File: src/rtl/cpu_seq_pkg.sv
// Shared definitions for the CPU run sequencer: FSM state encoding and error codes.
package cpu_seq_pkg;

    typedef enum logic [2:0] {
        ST_IDLE      = 3'd0,
        ST_LOAD      = 3'd1,
        ST_RELEASE   = 3'd2,
        ST_WAIT_DONE = 3'd3,
        ST_START     = 3'd4,
        ST_START_LO  = 3'd5,
        ST_RUN       = 3'd6,
        ST_FINISH    = 3'd7
    } state_t;

    localparam logic [1:0] ERR_NONE     = 2'b00;
    localparam logic [1:0] ERR_LOAD_OVF = 2'b01;
    localparam logic [1:0] ERR_DONE_TMO = 2'b10;
    localparam logic [1:0] ERR_NO_START = 2'b11;

    // States in which the CPU must be held in reset.
    function automatic logic cpu_held(input state_t s);
        return (s == ST_IDLE) || (s == ST_LOAD) || (s == ST_FINISH);
    endfunction

endpackage

File: src/rtl/seq_load_ctr.sv
// Instruction-memory load address counter; saturates at the top address
// instead of wrapping, and flags when it sits there.
module seq_load_ctr #(
    parameter int ADDR_W = 13
) (
    input  logic              clk,
    input  logic              rst,
    input  logic              clr,
    input  logic              inc,
    output logic [ADDR_W-1:0] addr,
    output logic              at_max
);

    assign at_max = &addr;

    always_ff @(posedge clk or posedge rst) begin
        if (rst) begin
            addr <= '0;
        end else if (clr) begin
            addr <= '0;
        end else if (inc && !at_max) begin
            addr <= addr + ADDR_W'(1);
        end
    end

endmodule

File: src/rtl/cpu_run_sequencer.sv
// Host-side sequencer: streams a program into instruction memory with the CPU in
// reset, then releases it, issues start and runs it for a host-set cycle budget.
module cpu_run_sequencer
    import cpu_seq_pkg::*;
#(
    parameter int WORD_W     = 8,
    parameter int ADDR_W     = 13,
    parameter int CYC_W      = 16,
    parameter int START_HOLD = 2,
    parameter int DONE_TMO   = 4
) (
    input  logic              clk,
    input  logic              rst,
    input  logic              load_go,
    input  logic              ld_valid,
    output logic              ld_ready,
    input  logic [WORD_W-1:0] ld_data,
    input  logic              ld_last,
    input  logic              run_req,
    input  logic [CYC_W-1:0]  run_cycles,
    input  logic              abort,
    output logic              busy,
    output logic              run_done,
    output logic              err,
    output logic [1:0]        err_code,
    output logic [CYC_W-1:0]  cycles_used,
    output logic              cpu_rst,
    output logic              cpu_start,
    input  logic              cpu_done,
    output logic              mem_we,
    output logic [ADDR_W-1:0] mem_addr,
    output logic [WORD_W-1:0] mem_wdata,
    output logic [2:0]        dbg_state
);

    localparam logic [CYC_W-1:0] TMO_LAST  = CYC_W'(DONE_TMO - 1);
    localparam logic [CYC_W-1:0] HOLD_LAST = CYC_W'(START_HOLD - 1);
    localparam logic [CYC_W-1:0] CYC_ONE   = CYC_W'(1);

    state_t            state, next_state;
    logic [CYC_W-1:0]  cnt;
    logic [CYC_W-1:0]  budget;
    logic [ADDR_W-1:0] ld_addr;
    logic              at_max;
    logic              beat;
    logic              ctr_clr;
    logic              clr_err;
    logic              set_err;
    logic [1:0]        new_code;
    logic              fin_ok;

    // Load handshake: a beat transfers on a cycle where ld_valid and ld_ready are
    // both high; ld_ready is high exactly while in LOAD. Abort suppresses the beat.
    assign beat      = (state == ST_LOAD) && ld_valid && !abort;
    assign dbg_state = state;

    seq_load_ctr #(.ADDR_W(ADDR_W)) u_ctr (
        .clk    (clk),
        .rst    (rst),
        .clr    (ctr_clr),
        .inc    (beat),
        .addr   (ld_addr),
        .at_max (at_max)
    );

    always_comb begin
        next_state = state;
        ctr_clr    = 1'b0;
        clr_err    = 1'b0;
        set_err    = 1'b0;
        new_code   = ERR_NONE;
        fin_ok     = 1'b0;
        if (abort) begin
            next_state = ST_IDLE;
        end else begin
            case (state)
                ST_IDLE: begin
                    if (load_go) begin
                        next_state = ST_LOAD;
                        ctr_clr    = 1'b1;
                        clr_err    = 1'b1;
                    end else if (run_req) begin
                        clr_err = 1'b1;
                        if (run_cycles == '0) begin
                            next_state = ST_FINISH;
                            fin_ok     = 1'b1;
                        end else begin
                            next_state = ST_RELEASE;
                        end
                    end
                end
                ST_LOAD: begin
                    if (ld_valid) begin
                        if (ld_last) begin
                            next_state = ST_IDLE;
                        end else if (at_max) begin
                            next_state = ST_IDLE;
                            set_err    = 1'b1;
                            new_code   = ERR_LOAD_OVF;
                        end
                    end
                end
                ST_RELEASE: next_state = ST_WAIT_DONE;
                ST_WAIT_DONE: begin
                    if (cpu_done) begin
                        next_state = ST_START;
                    end else if (cnt == TMO_LAST) begin
                        next_state = ST_FINISH;
                        set_err    = 1'b1;
                        new_code   = ERR_DONE_TMO;
                    end
                end
                ST_START: begin
                    if (cnt == HOLD_LAST) next_state = ST_START_LO;
                end
                ST_START_LO: begin
                    // Still idle after start fell means the controller never took it.
                    if (cpu_done) begin
                        next_state = ST_FINISH;
                        set_err    = 1'b1;
                        new_code   = ERR_NO_START;
                    end else begin
                        next_state = ST_RUN;
                    end
                end
                ST_RUN: begin
                    if (cnt == budget - CYC_ONE) begin
                        next_state = ST_FINISH;
                        fin_ok     = 1'b1;
                    end
                end
                ST_FINISH: next_state = ST_IDLE;
                default:   next_state = ST_IDLE;
            endcase
        end
    end

    always_ff @(posedge clk or posedge rst) begin
        if (rst) begin
            state       <= ST_IDLE;
            cnt         <= '0;
            budget      <= '0;
            cpu_rst     <= 1'b1;
            cpu_start   <= 1'b0;
            ld_ready    <= 1'b0;
            busy        <= 1'b0;
            run_done    <= 1'b0;
            err         <= 1'b0;
            err_code    <= ERR_NONE;
            cycles_used <= '0;
            mem_we      <= 1'b0;
            mem_addr    <= '0;
            mem_wdata   <= '0;
        end else begin
            state     <= next_state;
            // cnt measures time spent in the current state.
            cnt       <= (next_state != state) ? '0 : cnt + CYC_ONE;
            cpu_rst   <= cpu_held(next_state);
            cpu_start <= (next_state == ST_START);
            ld_ready  <= (next_state == ST_LOAD);
            busy      <= (next_state != ST_IDLE);
            run_done  <= fin_ok;
            mem_we    <= beat;
            if (state == ST_IDLE && run_req && !load_go && !abort) begin
                budget <= run_cycles;
            end
            if (clr_err) begin
                err      <= 1'b0;
                err_code <= ERR_NONE;
            end
            if (set_err) begin
                err      <= 1'b1;
                err_code <= new_code;
            end
            if (fin_ok) begin
                cycles_used <= (state == ST_RUN) ? budget : '0;
            end
            if (beat) begin
                mem_addr  <= ld_addr;
                mem_wdata <= ld_data;
            end
        end
    end

endmodule

File: config.mk
export PLATFORM = ihp-sg13g2
export DESIGN_NAME = cpu_run_sequencer
export DESIGN_NICKNAME = d
export VERILOG_FILES = /design/src/rtl/cpu_seq_pkg.sv /design/src/rtl/seq_load_ctr.sv /design/src/rtl/cpu_run_sequencer.sv
export SDC_FILE = /design/constraint.sdc
export NUM_CORES = 1
export LEC_CHECK = 0
export ABC_AREA = 1
export BUFFER_PORTS_ARGS = -buffer_cell sg13g2_buf_2
export CAP_MARGIN = 30
export CORE_ASPECT_RATIO = 0.7
export CORE_MARGIN = 30
export CORE_UTILIZATION = 51
export DETAILED_ROUTE_END_ITERATION = 10
export HOLD_SLACK_MARGIN = 0.03
export PLACE_DENSITY_LB_ADDON = 0.12
export SLEW_MARGIN = 30
export SYNTH_ARGS = -nofsm -noshare
export SYNTH_HDL_FRONTEND = slang
export SYNTH_SLANG_ARGS = --single-unit
File: constraint.sdc
create_clock -name clk -period 1.95 [get_ports clk]
set_input_delay 0.195 -clock clk [delete_from_list [all_inputs] [get_ports clk]]
set_output_delay 0.195 -clock clk [all_outputs]
set_load 0.02 [all_outputs]
==> results by stage, run 1 <==
Routing:
- In this run the remaining antenna-violating nets after routing total 0.
- The average wire length per cell after detail routing is between 20 and 30 um.
- The pre-antenna-repair detailed-routing pass consisted of 4 iterations.
- The routed length on Metal3 is 8670 um.
- The per-cell via count in the routed design is 5.82.
- After detailed routing, the wire length on Metal2 is 8160 um.
- The Metal4 wire length is 491 um.
- The routed layout has 3920 vias.
- The routed design has 17300 um of wire.
- The detailed router finished its first iteration with 167 violations.
- The detailed-route DRC error count is 0.

GRT:
- For this run the aggregate overflow at the end of global routing stands at 0.
- The initial antenna violation count is 0.
- The maximum number of pins on one net before global-route repair is 17.
- Across every metal layer, demand over resource in global routing totals 0.0643.
- The via count of the first global-routing pass is 4127.
- The first global-routing pass estimated roughly 26000 um of wire.

Status:
- The flow ran to the end, but the final reports show violations.
- The final reports fail on max-fanout violations, negative setup slack.

Logic synthesis:
- The distinct cell type count of the synthesized netlist is 31.
- The share of the yosys chip area belonging to registers is 0.535.
- sg13g2_dfrbpq_1 takes more of the synthesized area than any other cell.
- The summed instance area of the synthesized netlist is about 8600 sq um.
- The mean cell area of the mapped netlist is 16.3 sq um.
- The primary flip-flop cell chosen by synthesis mapping is sg13g2_dfrbpq_1.
- By count the netlist is led by sg13g2_dfrbpq_1, sg13g2_nand2_1, sg13g2_inv_1.
- The number of flip-flops and latches in the synthesized netlist is 94.
- The warning count from the yosys run is 1.
- The share of synthesized area in the top cell type comes to 0.535.
- Synthesis handed over a netlist of 529 instances.
- Among all cell types in the netlist, the one instantiated most often is sg13g2_dfrbpq_1.
- The number of nets in the synthesized netlist is 561.
- By area the synthesized netlist is led by sg13g2_dfrbpq_1, sg13g2_nand2_1, sg13g2_xnor2_1, sg13g2_o21ai_1, sg13g2_inv_1.

Worst setup path:
- The startpoint of the most critical setup path is u_ctr.addr[0]$_DFFE_PP0P_.
- The nature of the critical path startpoint is a flip-flop.
- The startpoint of the lowest-slack register-to-register path is u_ctr.addr[0]$_DFFE_PP0P_.
- Along the worst path, the maximum fanout reaches 8.
- Data on the critical path arrives at its endpoint at 2.18 ns.
- The worst setup path is captured at a flip-flop.
- The required time of the critical path is 2.12 ns.
- The kind of critical path is reg -> reg.

Placed design:
- Summing all placed instances gives a cell area of 9580 sq um.
- The sum of net half-perimeters after detailed placement is 14100 um.
- The number of port buffers is 80.
- The number of cells in the design after placement is approximately 650.
- The placer's final routability congestion estimate is 0.539.
- Timing analysis after detailed placement gives a worst setup slack of 0.00581 ns.

Clocking:
- TritonCTS built the clock tree.
- The number of buffers created by CTS is 17.
- The largest buffer count on any clock path is 2.
- The clock-pin slew reported for the worst setup and hold paths after clock tree synthesis is 0.03 ns.
- The deepest level of the CTS H-tree is 4.
- The clock root buffer is sg13g2_buf_8.
- The post-cts hold buffer count is 0.
- The clock drives 94 sinks.
- The clock insertion delay at the later pin of the skew report is 0.30 ns.

Layout:
- The final layout contains ~710 nets.
- For this run, the number of standard cells in the final layout without fillers is 673.
- The area growth from synthesis to final layout is 21.2%.
- The flip-flop and latch area is about 4600 sq um.
- The final design instance area without fill is 10400 sq um.
- The count of antenna diodes in the layout is 0.
- Counting the fill cells in the layout gives 843.
- Summing all multi-input logic gate instances after layout gives 3470 sq um.
- The proportion of layout cells with a drive suffix above 1 is 0.220.
- Measured on the finished design, the core utilization comes to 0.636.

Timing:
- The maximum achievable frequency is 496 MHz.
- Setup violations remaining at the end of the flow were counted as 31.
- The final worst clock skew is 0.0163 ns.
- The actual slew at the worst max-slew pin is 0.241 ns.
- The final period demand of the worst path is 2.02 ns.
- The final max-slew violation count is 0.
- The headroom to the max-slew limit is 0.904.
- After layout, the worst setup slack is -0.0656 ns.
- Setup repair after global routing could not meet its margin everywhere.
- The max-fanout violation count is 1.
- The hold violation total from the final report was 0.
- The final critical-path share of the clock period is 1.03.

Pwr:
- IR analysis of the VDD net gives a maximum drop of 19300 uV.
- For this design the ratio of total power to cell area is ~640 nW/um^2.
- The analysis attributes to cell leakage a power of 438 nW.

Floorplanning:
- The area inside the core boundary is roughly 16000 sq um.
- The total I/O pin count is 81.
- During tapcell insertion the tool placed 0 well taps.
- For this configuration, the core starts out at a cell density of 0.525.
- The number of core rows is 28.
- From bottom edge to top edge, the die measures 169 um.
- The floorplan die width is 215 um.
- The floorplan die area is 36300 sq um.

Hold path:
- In this run the most critical hold path is launched from load_go.
- In this run the worst hold path is classified as in -> reg.

Job:
- The tool flagged a number of max-cap violations equal to 0.
[placed cells by master, fill, tap and decap left out]
cell / n
sg13g2_mux2_1: 15
sg13g2_and2_1: 1
sg13g2_xnor2_1: 26
sg13g2_a221oi_1: 3
sg13g2_o21ai_1: 40
sg13g2_dfrbpq_1: 94
sg13g2_or4_1: 1
sg13g2_inv_8: 1
sg13g2_nand2b_1: 5
sg13g2_buf_8: 3
sg13g2_nand2_1: 90
sg13g2_nand4_1: 7
sg13g2_a21o_1: 3
sg13g2_nor2b_2: 12
sg13g2_nor3_1: 14
sg13g2_nor4_1: 7
sg13g2_inv_2: 3
sg13g2_buf_4: 1
sg13g2_inv_1: 60
sg13g2_and3_1: 2
sg13g2_nand3_1: 16
sg13g2_buf_1: 55
sg13g2_buf_2: 86
sg13g2_nor2b_1: 9
sg13g2_buf_16: 16
sg13g2_nor2_1: 43
sg13g2_xor2_1: 4
sg13g2_nand2_2: 13
sg13g2_nor3_2: 7
sg13g2_nor2_2: 6
sg13g2_nand3b_1: 3
sg13g2_a21oi_1: 27
[area by class of cell]
class	count	area share
clock buffer	17	0.0718
timing repair buffer	144	0.119
inverter	62	0.0341
clock inverter	2	0.00104
multi-input combinational	354	0.333
sequential	94	0.441
[metal layers]
layer	track usage	share of wire	vias up
Metal1	-	-	2071
Metal2	0.140	0.47	1778
Metal3	0.118	0.50	71
Metal4	0.000842	0.028	0
Metal5	0	0	-
[worst max-delay path: stages (launching register included)]
cell	delay [ns]
sg13g2_dfrbpq_1	0.20
sg13g2_nand3_1	0.14
sg13g2_nor3_2	0.11
sg13g2_inv_1	0.08
sg13g2_nor3_2	0.09
sg13g2_nand2_1	0.09
sg13g2_nor2_1	0.12
sg13g2_nand2_2	0.08
sg13g2_nor2_2	0.07
sg13g2_nand2_1	0.09
sg13g2_nor2_2	0.11
sg13g2_o21ai_1	0.08
sg13g2_a21oi_1	0.11
sg13g2_nand2_2	0.08
sg13g2_buf_2	0.09
sg13g2_nand2_2	0.04
sg13g2_nand2_2	0.05
sg13g2_nand2_2	0.04
sg13g2_nand2_2	0.09
sg13g2_buf_8	0.12
sg13g2_nor2b_1	0.04
[through the flow]
stage | hold slack, ns | total power, mW | setup TNS [ns]
3_3_place_gp | 0.277 | 4.81 | 0
5_1_grt | 0.0353 | 6.94 | -7.99
6_report | 0.0743 | 6.65 | -1.53
2_1_floorplan | 0.275 | 4.31 | 0
3_5_place_dp | 0.283 | 4.84 | 0
4_1_cts | 0.0619 | 6.66 | -0.287
[flip-flops by register name (all words and copies together), names as in the netlist, 2 cells and up]
signal       count
mem_addr        13
budget          16
cnt             16
mem_wdata        8
err_code         2
cycles_used     16
u_ctr.addr      13
dbg_state        3
[kinds of logic after synthesis]
family	share of synthesized area
flops	0.535
xor+xnor	0.0506
simple gates	0.238
compound gates	0.0801
mux	0.0316
buf+inv	0.0653
[final timing paths]
check | to | slack, ns | depth (start not counted)
max in group asynchronous | cnt[13]$_DFF_PP0_ | 1.22 | 4
hold / removal | u_ctr.addr[8]$_DFFE_PP0P_ | 0.07 | 2
setup / recovery | cnt[15]$_DFF_PP0_ | -0.07 | 20
min in group asynchronous | cycles_used[1]$_DFFE_PP0P_ | 0.18 | 2
setup reg to reg | cnt[15]$_DFF_PP0_ | -0.07 | 20
hold reg to reg | cycles_used[1]$_DFFE_PP0P_ | 0.29 | 2
[report_power, final]
part	total, mW	internal [mW]	switching, mW
logic	1.43	0.598	0.832
clock network	1.80	1.23	0.566
registers	3.43	3.23	0.197
total	6.65	5.06	1.59
[what timing repair did]
item | 4_1_cts | 5_1_grt
setup buffers | 3 | 5
gates resized for setup | 0 | 12
endpoints found under the setup margin | 27 | 38
hold endpoints to repair | 0 | 0
pin swaps | 0 | 4
No activity file was read; power rests on OpenSTA's default activity.
==> run 2, diff against run 1 <==
--- a/config.mk
+++ b/config.mk
@@ -14,3 +14,2 @@
 export DETAILED_ROUTE_END_ITERATION = 10
-export HOLD_SLACK_MARGIN = 0.03
 export PLACE_DENSITY_LB_ADDON = 0.12
==> constraint.sdc (replaced) <==
create_clock -name clk -period 1.95 [get_ports clk]
set_input_delay 0.39 -clock clk [delete_from_list [all_inputs] [get_ports clk]]
set_output_delay 0.39 -clock clk [all_outputs]
set_load 0.02 [all_outputs]
==> results by stage, run 2 (synthesis results as in run 1) <==
Floorplanning:
- The total number of tap cells is 0 (unchanged).
- The number of core rows is 28 (unchanged).
- The height of the die was 169 um (unchanged).
- The floorplan die width is 215 um (unchanged).
- The floorplan die area is 36300 sq um (unchanged).
- The starting density of the core is 0.525 (unchanged).
- The total I/O pin count was 81 (unchanged).
- The area inside the core boundary is 16400 sq um (unchanged).

Worst setup path:
- For this design, the slowest cell found on the critical path is sg13g2_a21o_2.
- The maximum fanout count along the critical path is 5 (-3).
- The family with the most delay on the worst path is simple AND/OR/NAND/NOR gates.
- Traced cell by cell, the critical path runs through nor2_2, nand3_1, nor3_2, nand3_1, buf_2, nor3_2, nand3_1, nand2_1, nand2_2, xnor2_1, nor2b_1, nand3_1, buf_1, a21o_2, buf_8, o21ai_1.
- The kind of critical path is reg -> reg.
- The cell repeated most along the worst path is sg13g2_nand3_1.
- STA classifies the critical path startpoint as a flip-flop.
- The total buffers and inverters traversed by the critical path is 3 (unchanged).
- The required time of the critical path is 2.11 ns (about the same).
- The largest stage delay on the critical path is 0.19 ns (about the same).
- The type of destination of the critical path is a flip-flop.
- The critical path arrival was 2.14 ns (-0.04 ns).

Clocking:
- The clock-pin slew reported for the worst setup and hold paths after clock tree synthesis was 0.03 ns (about the same).
- The clock net sink count came to 94 (unchanged).
- The clock root buffer is sg13g2_buf_8.
- The largest buffer count on any clock path came to 2 (unchanged).
- The clock tree from TritonCTS is done.
- The deepest level of the CTS H-tree is 4 (unchanged).
- The post-cts hold buffer count is 0 (unchanged).
- The clock insertion delay at the later pin of the skew report is 0.30 ns (about the same).
- The number of buffers created by CTS is 17 (unchanged).

Job:
- The max-cap check violation count came to 0 (unchanged).

GRT:
- The first-pass GRT wire length is 26800 um (+1.2%).
- The via count of the first global-routing pass came to 4157 (+0.73%).
- The total routing resource utilization after global routing was 0.0655 (+0.00120).
- The overall overflow remaining after global route came to 0 (unchanged).
- The initial antenna violation count is 0 (unchanged).
- The maximum number of pins on one net before global-route repair was 17 (unchanged).

Timing:
- The worst setup slack after layout is -0.0317 ns (+0.0339 ns).
- The headroom to the max-slew limit is 0.891 (-0.0132).
- The final worst clock skew is 0.00491 ns (-0.0114 ns).
- The final max-slew violation count is 0 (unchanged).
- The max-fanout violation count came to 1 (unchanged).
- The hold violation total from the final report is 0 (unchanged).
- The final period demand of the worst path is 1.98 ns (-0.0339 ns).
- The final-layout setup total negative slack is -0.147 ns (+1.38 ns).
- Setup repair after global routing could not meet its margin everywhere.
- The worst hold slack is 0.273 ns (+0.199 ns).
- The final number of setup-violating endpoints is 13 (-58%).
- The maximum achievable frequency is 505 MHz (+1.7%).
- The actual slew at the worst max-slew pin is 0.274 ns (+0.0331 ns).
- The final critical-path share of the clock period is 1.02 (-0.0174).

Routing:
- The total number of vias is 3950 (+0.77%).
- The wire length reported by the detailed router is 17600 um (+1.3%).
- The per-cell via count in the routed design is 5.80 (-0.42%).
- The number of nets with antenna violations after detailed routing was 0 (unchanged).
- The number of DRC markers after the initial detailed-route iteration was 174 (+4.2%).
- The detailed-route DRC error count is 0 (unchanged).
- The first-pass iteration count of the detailed router was 4 (unchanged).
- The average wire length per cell after detail routing is 25.8 um (+0.15%).

Pwr:
- The power per standard cell area came to 631 nW/um^2 (-1.0%).
- The peak supply drop is 10800 uV (-44%).
- The total chip power is 6.68 mW (+0.43%).
- The leakage dissipation was 430 nW (-1.8%).

Layout:
- Leaving out fill and tap cells, the most frequent cell in the layout is sg13g2_dfrbpq_1.
- The area growth from synthesis to final layout is 22.9%.
- The largest registers in the layout are budget (16), cnt (16), cycles_used (16).
- The utilization after layout was 0.645 (+0.00929).
- The count of antenna diodes in the layout came to 0 (unchanged).
- The final design instance area without fill came to 10600 sq um (+1.5%).
- The number of nets in the layout was 713 (+1.1%).
- The post-layout instance count excluding filler cells is 681 (+1.2%).
- The proportion of layout cells with a drive suffix above 1 is 0.238 (+0.0180).
- In the layout the commonest cells are sg13g2_dfrbpq_1, sg13g2_nand2_1, sg13g2_buf_2.

Placed design:
- The placement-stage cell area is 9630 sq um (+0.49%).
- The sum of net half-perimeters after detailed placement is 14300 um (+1.8%).
- The placer's final routability congestion estimate is 0.531 (-1.5%).
- The worst-case setup slack after placement was -0.0746 ns (-0.0804 ns).
- The number of port buffers is 80 (unchanged).
- The number of cells in the design after placement came to 655 (+0.92%).

Status:
- The flow ran to the end, but the final reports show violations.
- The final reports fail on max-fanout violations, negative setup slack.

Hold path:
- The path class of the tightest hold or removal check is in -> reg.
==> run 2: changes by cell type in the layout (fill, tap and decap cells not counted), sizes merged <==
cell and change:
buf +8
==> run 2: timing repair <==
item	in CTS	in global routing
setup buffers	1	6
resized for setup	4	27
endpoints found under the setup margin	7	42
pin swaps	0	10
==> run 2: layout make-up <==
| cell class | instances | area [sq um] |
|---|---|---|
| flip-flops and latches | 94 | 4610 |
| clock inverters | 2 | 10.9 |
| multi-input cells | 354 | 3510 |
| repair buffers | 152 | 1360 |
| clock buffers | 17 | 749 |
| inverters | 62 | 357 |
| fillers | 839 | 5820 |
==> run 2: path summary, 6_finish.rpt <==
check | from | end | slack [ns] | depth (start not counted)
min | run_cycles[9] | budget[9]$_DFFE_PP0P_ | 0.27 | 3
max reg2reg | budget[0]$_DFFE_PP0P_ | cycles_used[8]$_DFFE_PP0P_ | -0.03 | 16
max | budget[0]$_DFFE_PP0P_ | cycles_used[8]$_DFFE_PP0P_ | -0.03 | 16
min reg2reg | cycles_used[12]$_DFFE_PP0P_ | cycles_used[12]$_DFFE_PP0P_ | 0.29 | 2
max in group asynchronous | rst | u_ctr.addr[8]$_DFFE_PP0P_ | 1.08 | 4
min in group asynchronous | rst | budget[6]$_DFFE_PP0P_ | 0.37 | 2
==> run 2: routing by layer <==
| metal | wire, um | global-route usage | vias up |
|---|---|---|---|
| Metal1 | - | - | 2084 |
| Metal3 | 8530 | 0.116 | 85 |
| Metal4 | 472 | 0 | 0 |
| Metal2 | 8560 | 0.149 | 1781 |
| Metal5 | 0 | 0 | - |
==> run 2: where the power goes <==
part | internal, mW | total, mW | switching, mW
sequential | 3.23 | 3.43 | 0.201
combinational | 0.621 | 1.45 | 0.834
clock | 1.23 | 1.79 | 0.564
==> run 2: worst min-delay path, stage by stage <==
cell	delay (ns)
sg13g2_buf_2	0.06
sg13g2_nand2_1	0.04
sg13g2_o21ai_1	0.04
==> run 3, diff against run 2 <==
- CORE_UTILIZATION: 51 -> 33
==> results by stage, run 3 (synthesis results as in run 1) <==
GRT:
- The total routing resource utilization after global routing is 0.0505 (-0.0150).
- The first-pass GRT wire length is 28800 um (+7.4%).
- The initial antenna violation count is 0 (unchanged).
- The maximum number of pins on one net before global-route repair came to 17 (unchanged).
- The via count of the first global-routing pass is 4278 (+2.9%).
- The overall overflow remaining after global route is 0 (unchanged).

Timing:
- The actual slew at the worst max-slew pin is 0.245 ns (-0.0297 ns).
- The final-layout setup total negative slack came to -0.0116 ns (+0.135 ns).
- The worst hold slack is 0.262 ns (-0.0115 ns).
- The final period demand of the worst path came to 1.96 ns (-0.0248 ns).
- The hold violation total from the final report is 0 (unchanged).
- The final number of setup-violating endpoints is 2 (-11).
- Setup repair after global routing could not meet its margin everywhere.
- The worst setup slack after layout is -0.00692 ns (+0.0248 ns).
- The max-fanout violation count is 1 (unchanged).
- The final max-slew violation count is 0 (unchanged).
- The final worst clock skew is 0.0167 ns (+0.0118 ns).
- The final critical-path share of the clock period was 1.00 (-0.0127).
- The headroom to the max-slew limit came to 0.902 (+0.0118).
- The maximum achievable frequency is 511 MHz (+1.3%).

Layout:
- The count of antenna diodes in the layout was 0 (unchanged).
- The most common cell after layout, fill and taps aside is sg13g2_dfrbpq_1.
- The number of fill cells is 1577 (+88%).
- The largest registers in the layout are budget (16), cnt (16), cycles_used (16).
- In the layout the commonest cells are sg13g2_dfrbpq_1, sg13g2_buf_2, sg13g2_nand2_1.
- The post-layout instance count excluding filler cells is 704 (+3.4%).
- The proportion of layout cells with a drive suffix above 1 is 0.236 (-0.00209).
- The utilization after layout is 0.423 (-0.223).
- Relative to the synthesized area, the layout overhead comes to 24.9%.
- The number of nets in the layout was 736 (+3.2%).
- The final design instance area without fill is 10800 sq um (+1.6%).

Worst setup path:
- The kind of critical path is reg -> reg.
- STA classifies the critical path endpoint as a flip-flop.
- The critical path arrival is 2.13 ns (about the same).
- The maximum fanout count along the critical path was 7 (+2).
- The nature of the critical path startpoint is a flip-flop.
- The required time of the critical path is 2.12 ns (about the same).

Pwr:
- The power share of the sequential group is 0.513 (about the same).
- The switching component of the power is 1.63 mW (+1.7%).
- The peak supply drop is 12300 uV (+13%).
- The combinational cell fraction of total power is 0.216 (-0.002).
- The power per standard cell area is 623 nW/um^2 (-1.2%).
- The cell-internal power came to 5.08 mW (about the same).
- The switching share of power is 0.243 (+0.00318).
- The leakage dissipation is 982 nW (+130%).
- The total chip power came to 6.71 mW (+0.40%).
- The clock network power share is 0.271 (+0.002).

Clocking:
- The number of buffers created by CTS is 17 (unchanged).
- The clock insertion delay at the later pin of the skew report is 0.30 ns (about the same).
- The largest buffer count on any clock path is 2 (unchanged).
- The clock tree from TritonCTS is done.
- The deepest level of the CTS H-tree is 4 (unchanged).
- The clock-pin slew reported for the worst setup and hold paths after clock tree synthesis is 0.03 ns (about the same).
- The clock root buffer is sg13g2_buf_8.
- The clock net sink count is 94 (unchanged).
- The post-cts hold buffer count is 0 (unchanged).

Floorplanning:
- The total I/O pin count is 81 (unchanged).
- The floorplan die width is 253 um (+18%).
- The starting density of the core is 0.338 (-0.187).
- The floorplan die area is 49400 sq um (+36%).
- The number of core rows is 35 (+25%).
- The height of the die is 195 um (+16%).
- The total number of tap cells came to 0 (unchanged).
- The area inside the core boundary is 25500 sq um (+55%).

Routing:
- The total number of vias came to 3964 (+0.35%).
- The wire length reported by the detailed router is 18800 um (+6.8%).
- The average wire length per cell after detail routing is 26.6 um (+3.3%).
- The number of DRC markers after the initial detailed-route iteration is 166 (-4.6%).
- The first-pass iteration count of the detailed router is 4 (unchanged).
- The per-cell via count in the routed design is 5.63 (-2.9%).
- The number of nets with antenna violations after detailed routing is 0 (unchanged).
- The detailed-route DRC error count is 0 (unchanged).

Placed design:
- The sum of net half-perimeters after detailed placement came to 15300 um (+6.9%).
- The number of port buffers came to 80 (unchanged).
- The worst-case setup slack after placement is -0.0280 ns (+0.0466 ns).
- The placement-stage cell area is 9820 sq um (+2.0%).
- The number of cells in the design after placement is 678 (+3.5%).
- The placer's final routability congestion estimate is 0.532 (+0.23%).

Status:
- The checks that failed: max-fanout violations, negative setup slack.
- The run finished, with violations left.

Job:
- The max-cap check violation count is 0 (unchanged).

Hold path:
- The worst hold-check path type is in -> reg.
-- run 3: cell types whose count changed in the layout (fill, tap and decap cells not counted), sizes merged --
cell  before  now
buf      169  192
-- run 3: critical path, cell delays in order (launching register included) --
cell,delay [ns]
sg13g2_dfrbpq_2,0.19
sg13g2_nor2_2,0.08
sg13g2_nand3_1,0.12
sg13g2_nor3_2,0.11
sg13g2_nand3_1,0.09
sg13g2_buf_4,0.11
sg13g2_nor3_2,0.06
sg13g2_nand3_1,0.13
sg13g2_nand2_1,0.07
sg13g2_nand2_2,0.05
sg13g2_xnor2_1,0.07
sg13g2_nor2b_1,0.11
sg13g2_nand3_1,0.12
sg13g2_buf_2,0.11
sg13g2_a21o_2,0.21
sg13g2_buf_4,0.12
sg13g2_o21ai_1,0.09
-- run 3: cell type report --
type,count,area (sq um),share of cell area
Sequential cell,94,4610,0.428
Multi-Input combinational cell,354,3500,0.325
Timing Repair Buffer,175,1530,0.142
Clock buffer,17,749,0.0696
Inverter,62,357,0.0332
Clock inverter,2,10.9,0.00101
-- run 3: worst paths after layout --
kind | startpoint | endpoint | slack (ns) | cells after the start
min reg2reg | cycles_used[12]$_DFFE_PP0P_ | cycles_used[12]$_DFFE_PP0P_ | 0.29 | 2
max in group asynchronous | rst | mem_wdata[3]$_DFFE_PP0P_ | 1.03 | 5
min in group asynchronous | rst | cycles_used[10]$_DFFE_PP0P_ | 0.35 | 2
max reg2reg | budget[0]$_DFFE_PP0P_ | cycles_used[13]$_DFFE_PP0P_ | -0.007 | 16
min | run_cycles[8] | budget[8]$_DFFE_PP0P_ | 0.26 | 3
max | budget[0]$_DFFE_PP0P_ | cycles_used[13]$_DFFE_PP0P_ | -0.007 | 16
-- run 3: power by group through the flow --
stage                     Combinational, mW  Clock [mW]  Sequential [mW]
after floorplan                       0.750           0             3.56
after global placement                 1.44           0             3.46
after detailed placement               1.44           0             3.46
after CTS                              1.46        1.86             3.44
after global routing                   1.61        1.93             3.48
final                                  1.45        1.82             3.44
-- run 3: timing repair --
action	CTS	global route
setup buffers	4	3
gates resized for setup	3	22
pin swaps	1	11
hold endpoints to repair	0	0
endpoints found under the setup margin	18	42
-- run 3: routing by layer --
layer	vias up	global-route usage	routed length [um]
Metal4	0	0.000689	98
Metal3	18	0.0940	9610
Metal1	2134	-	-
Metal5	-	0	0
Metal2	1812	0.108	9050
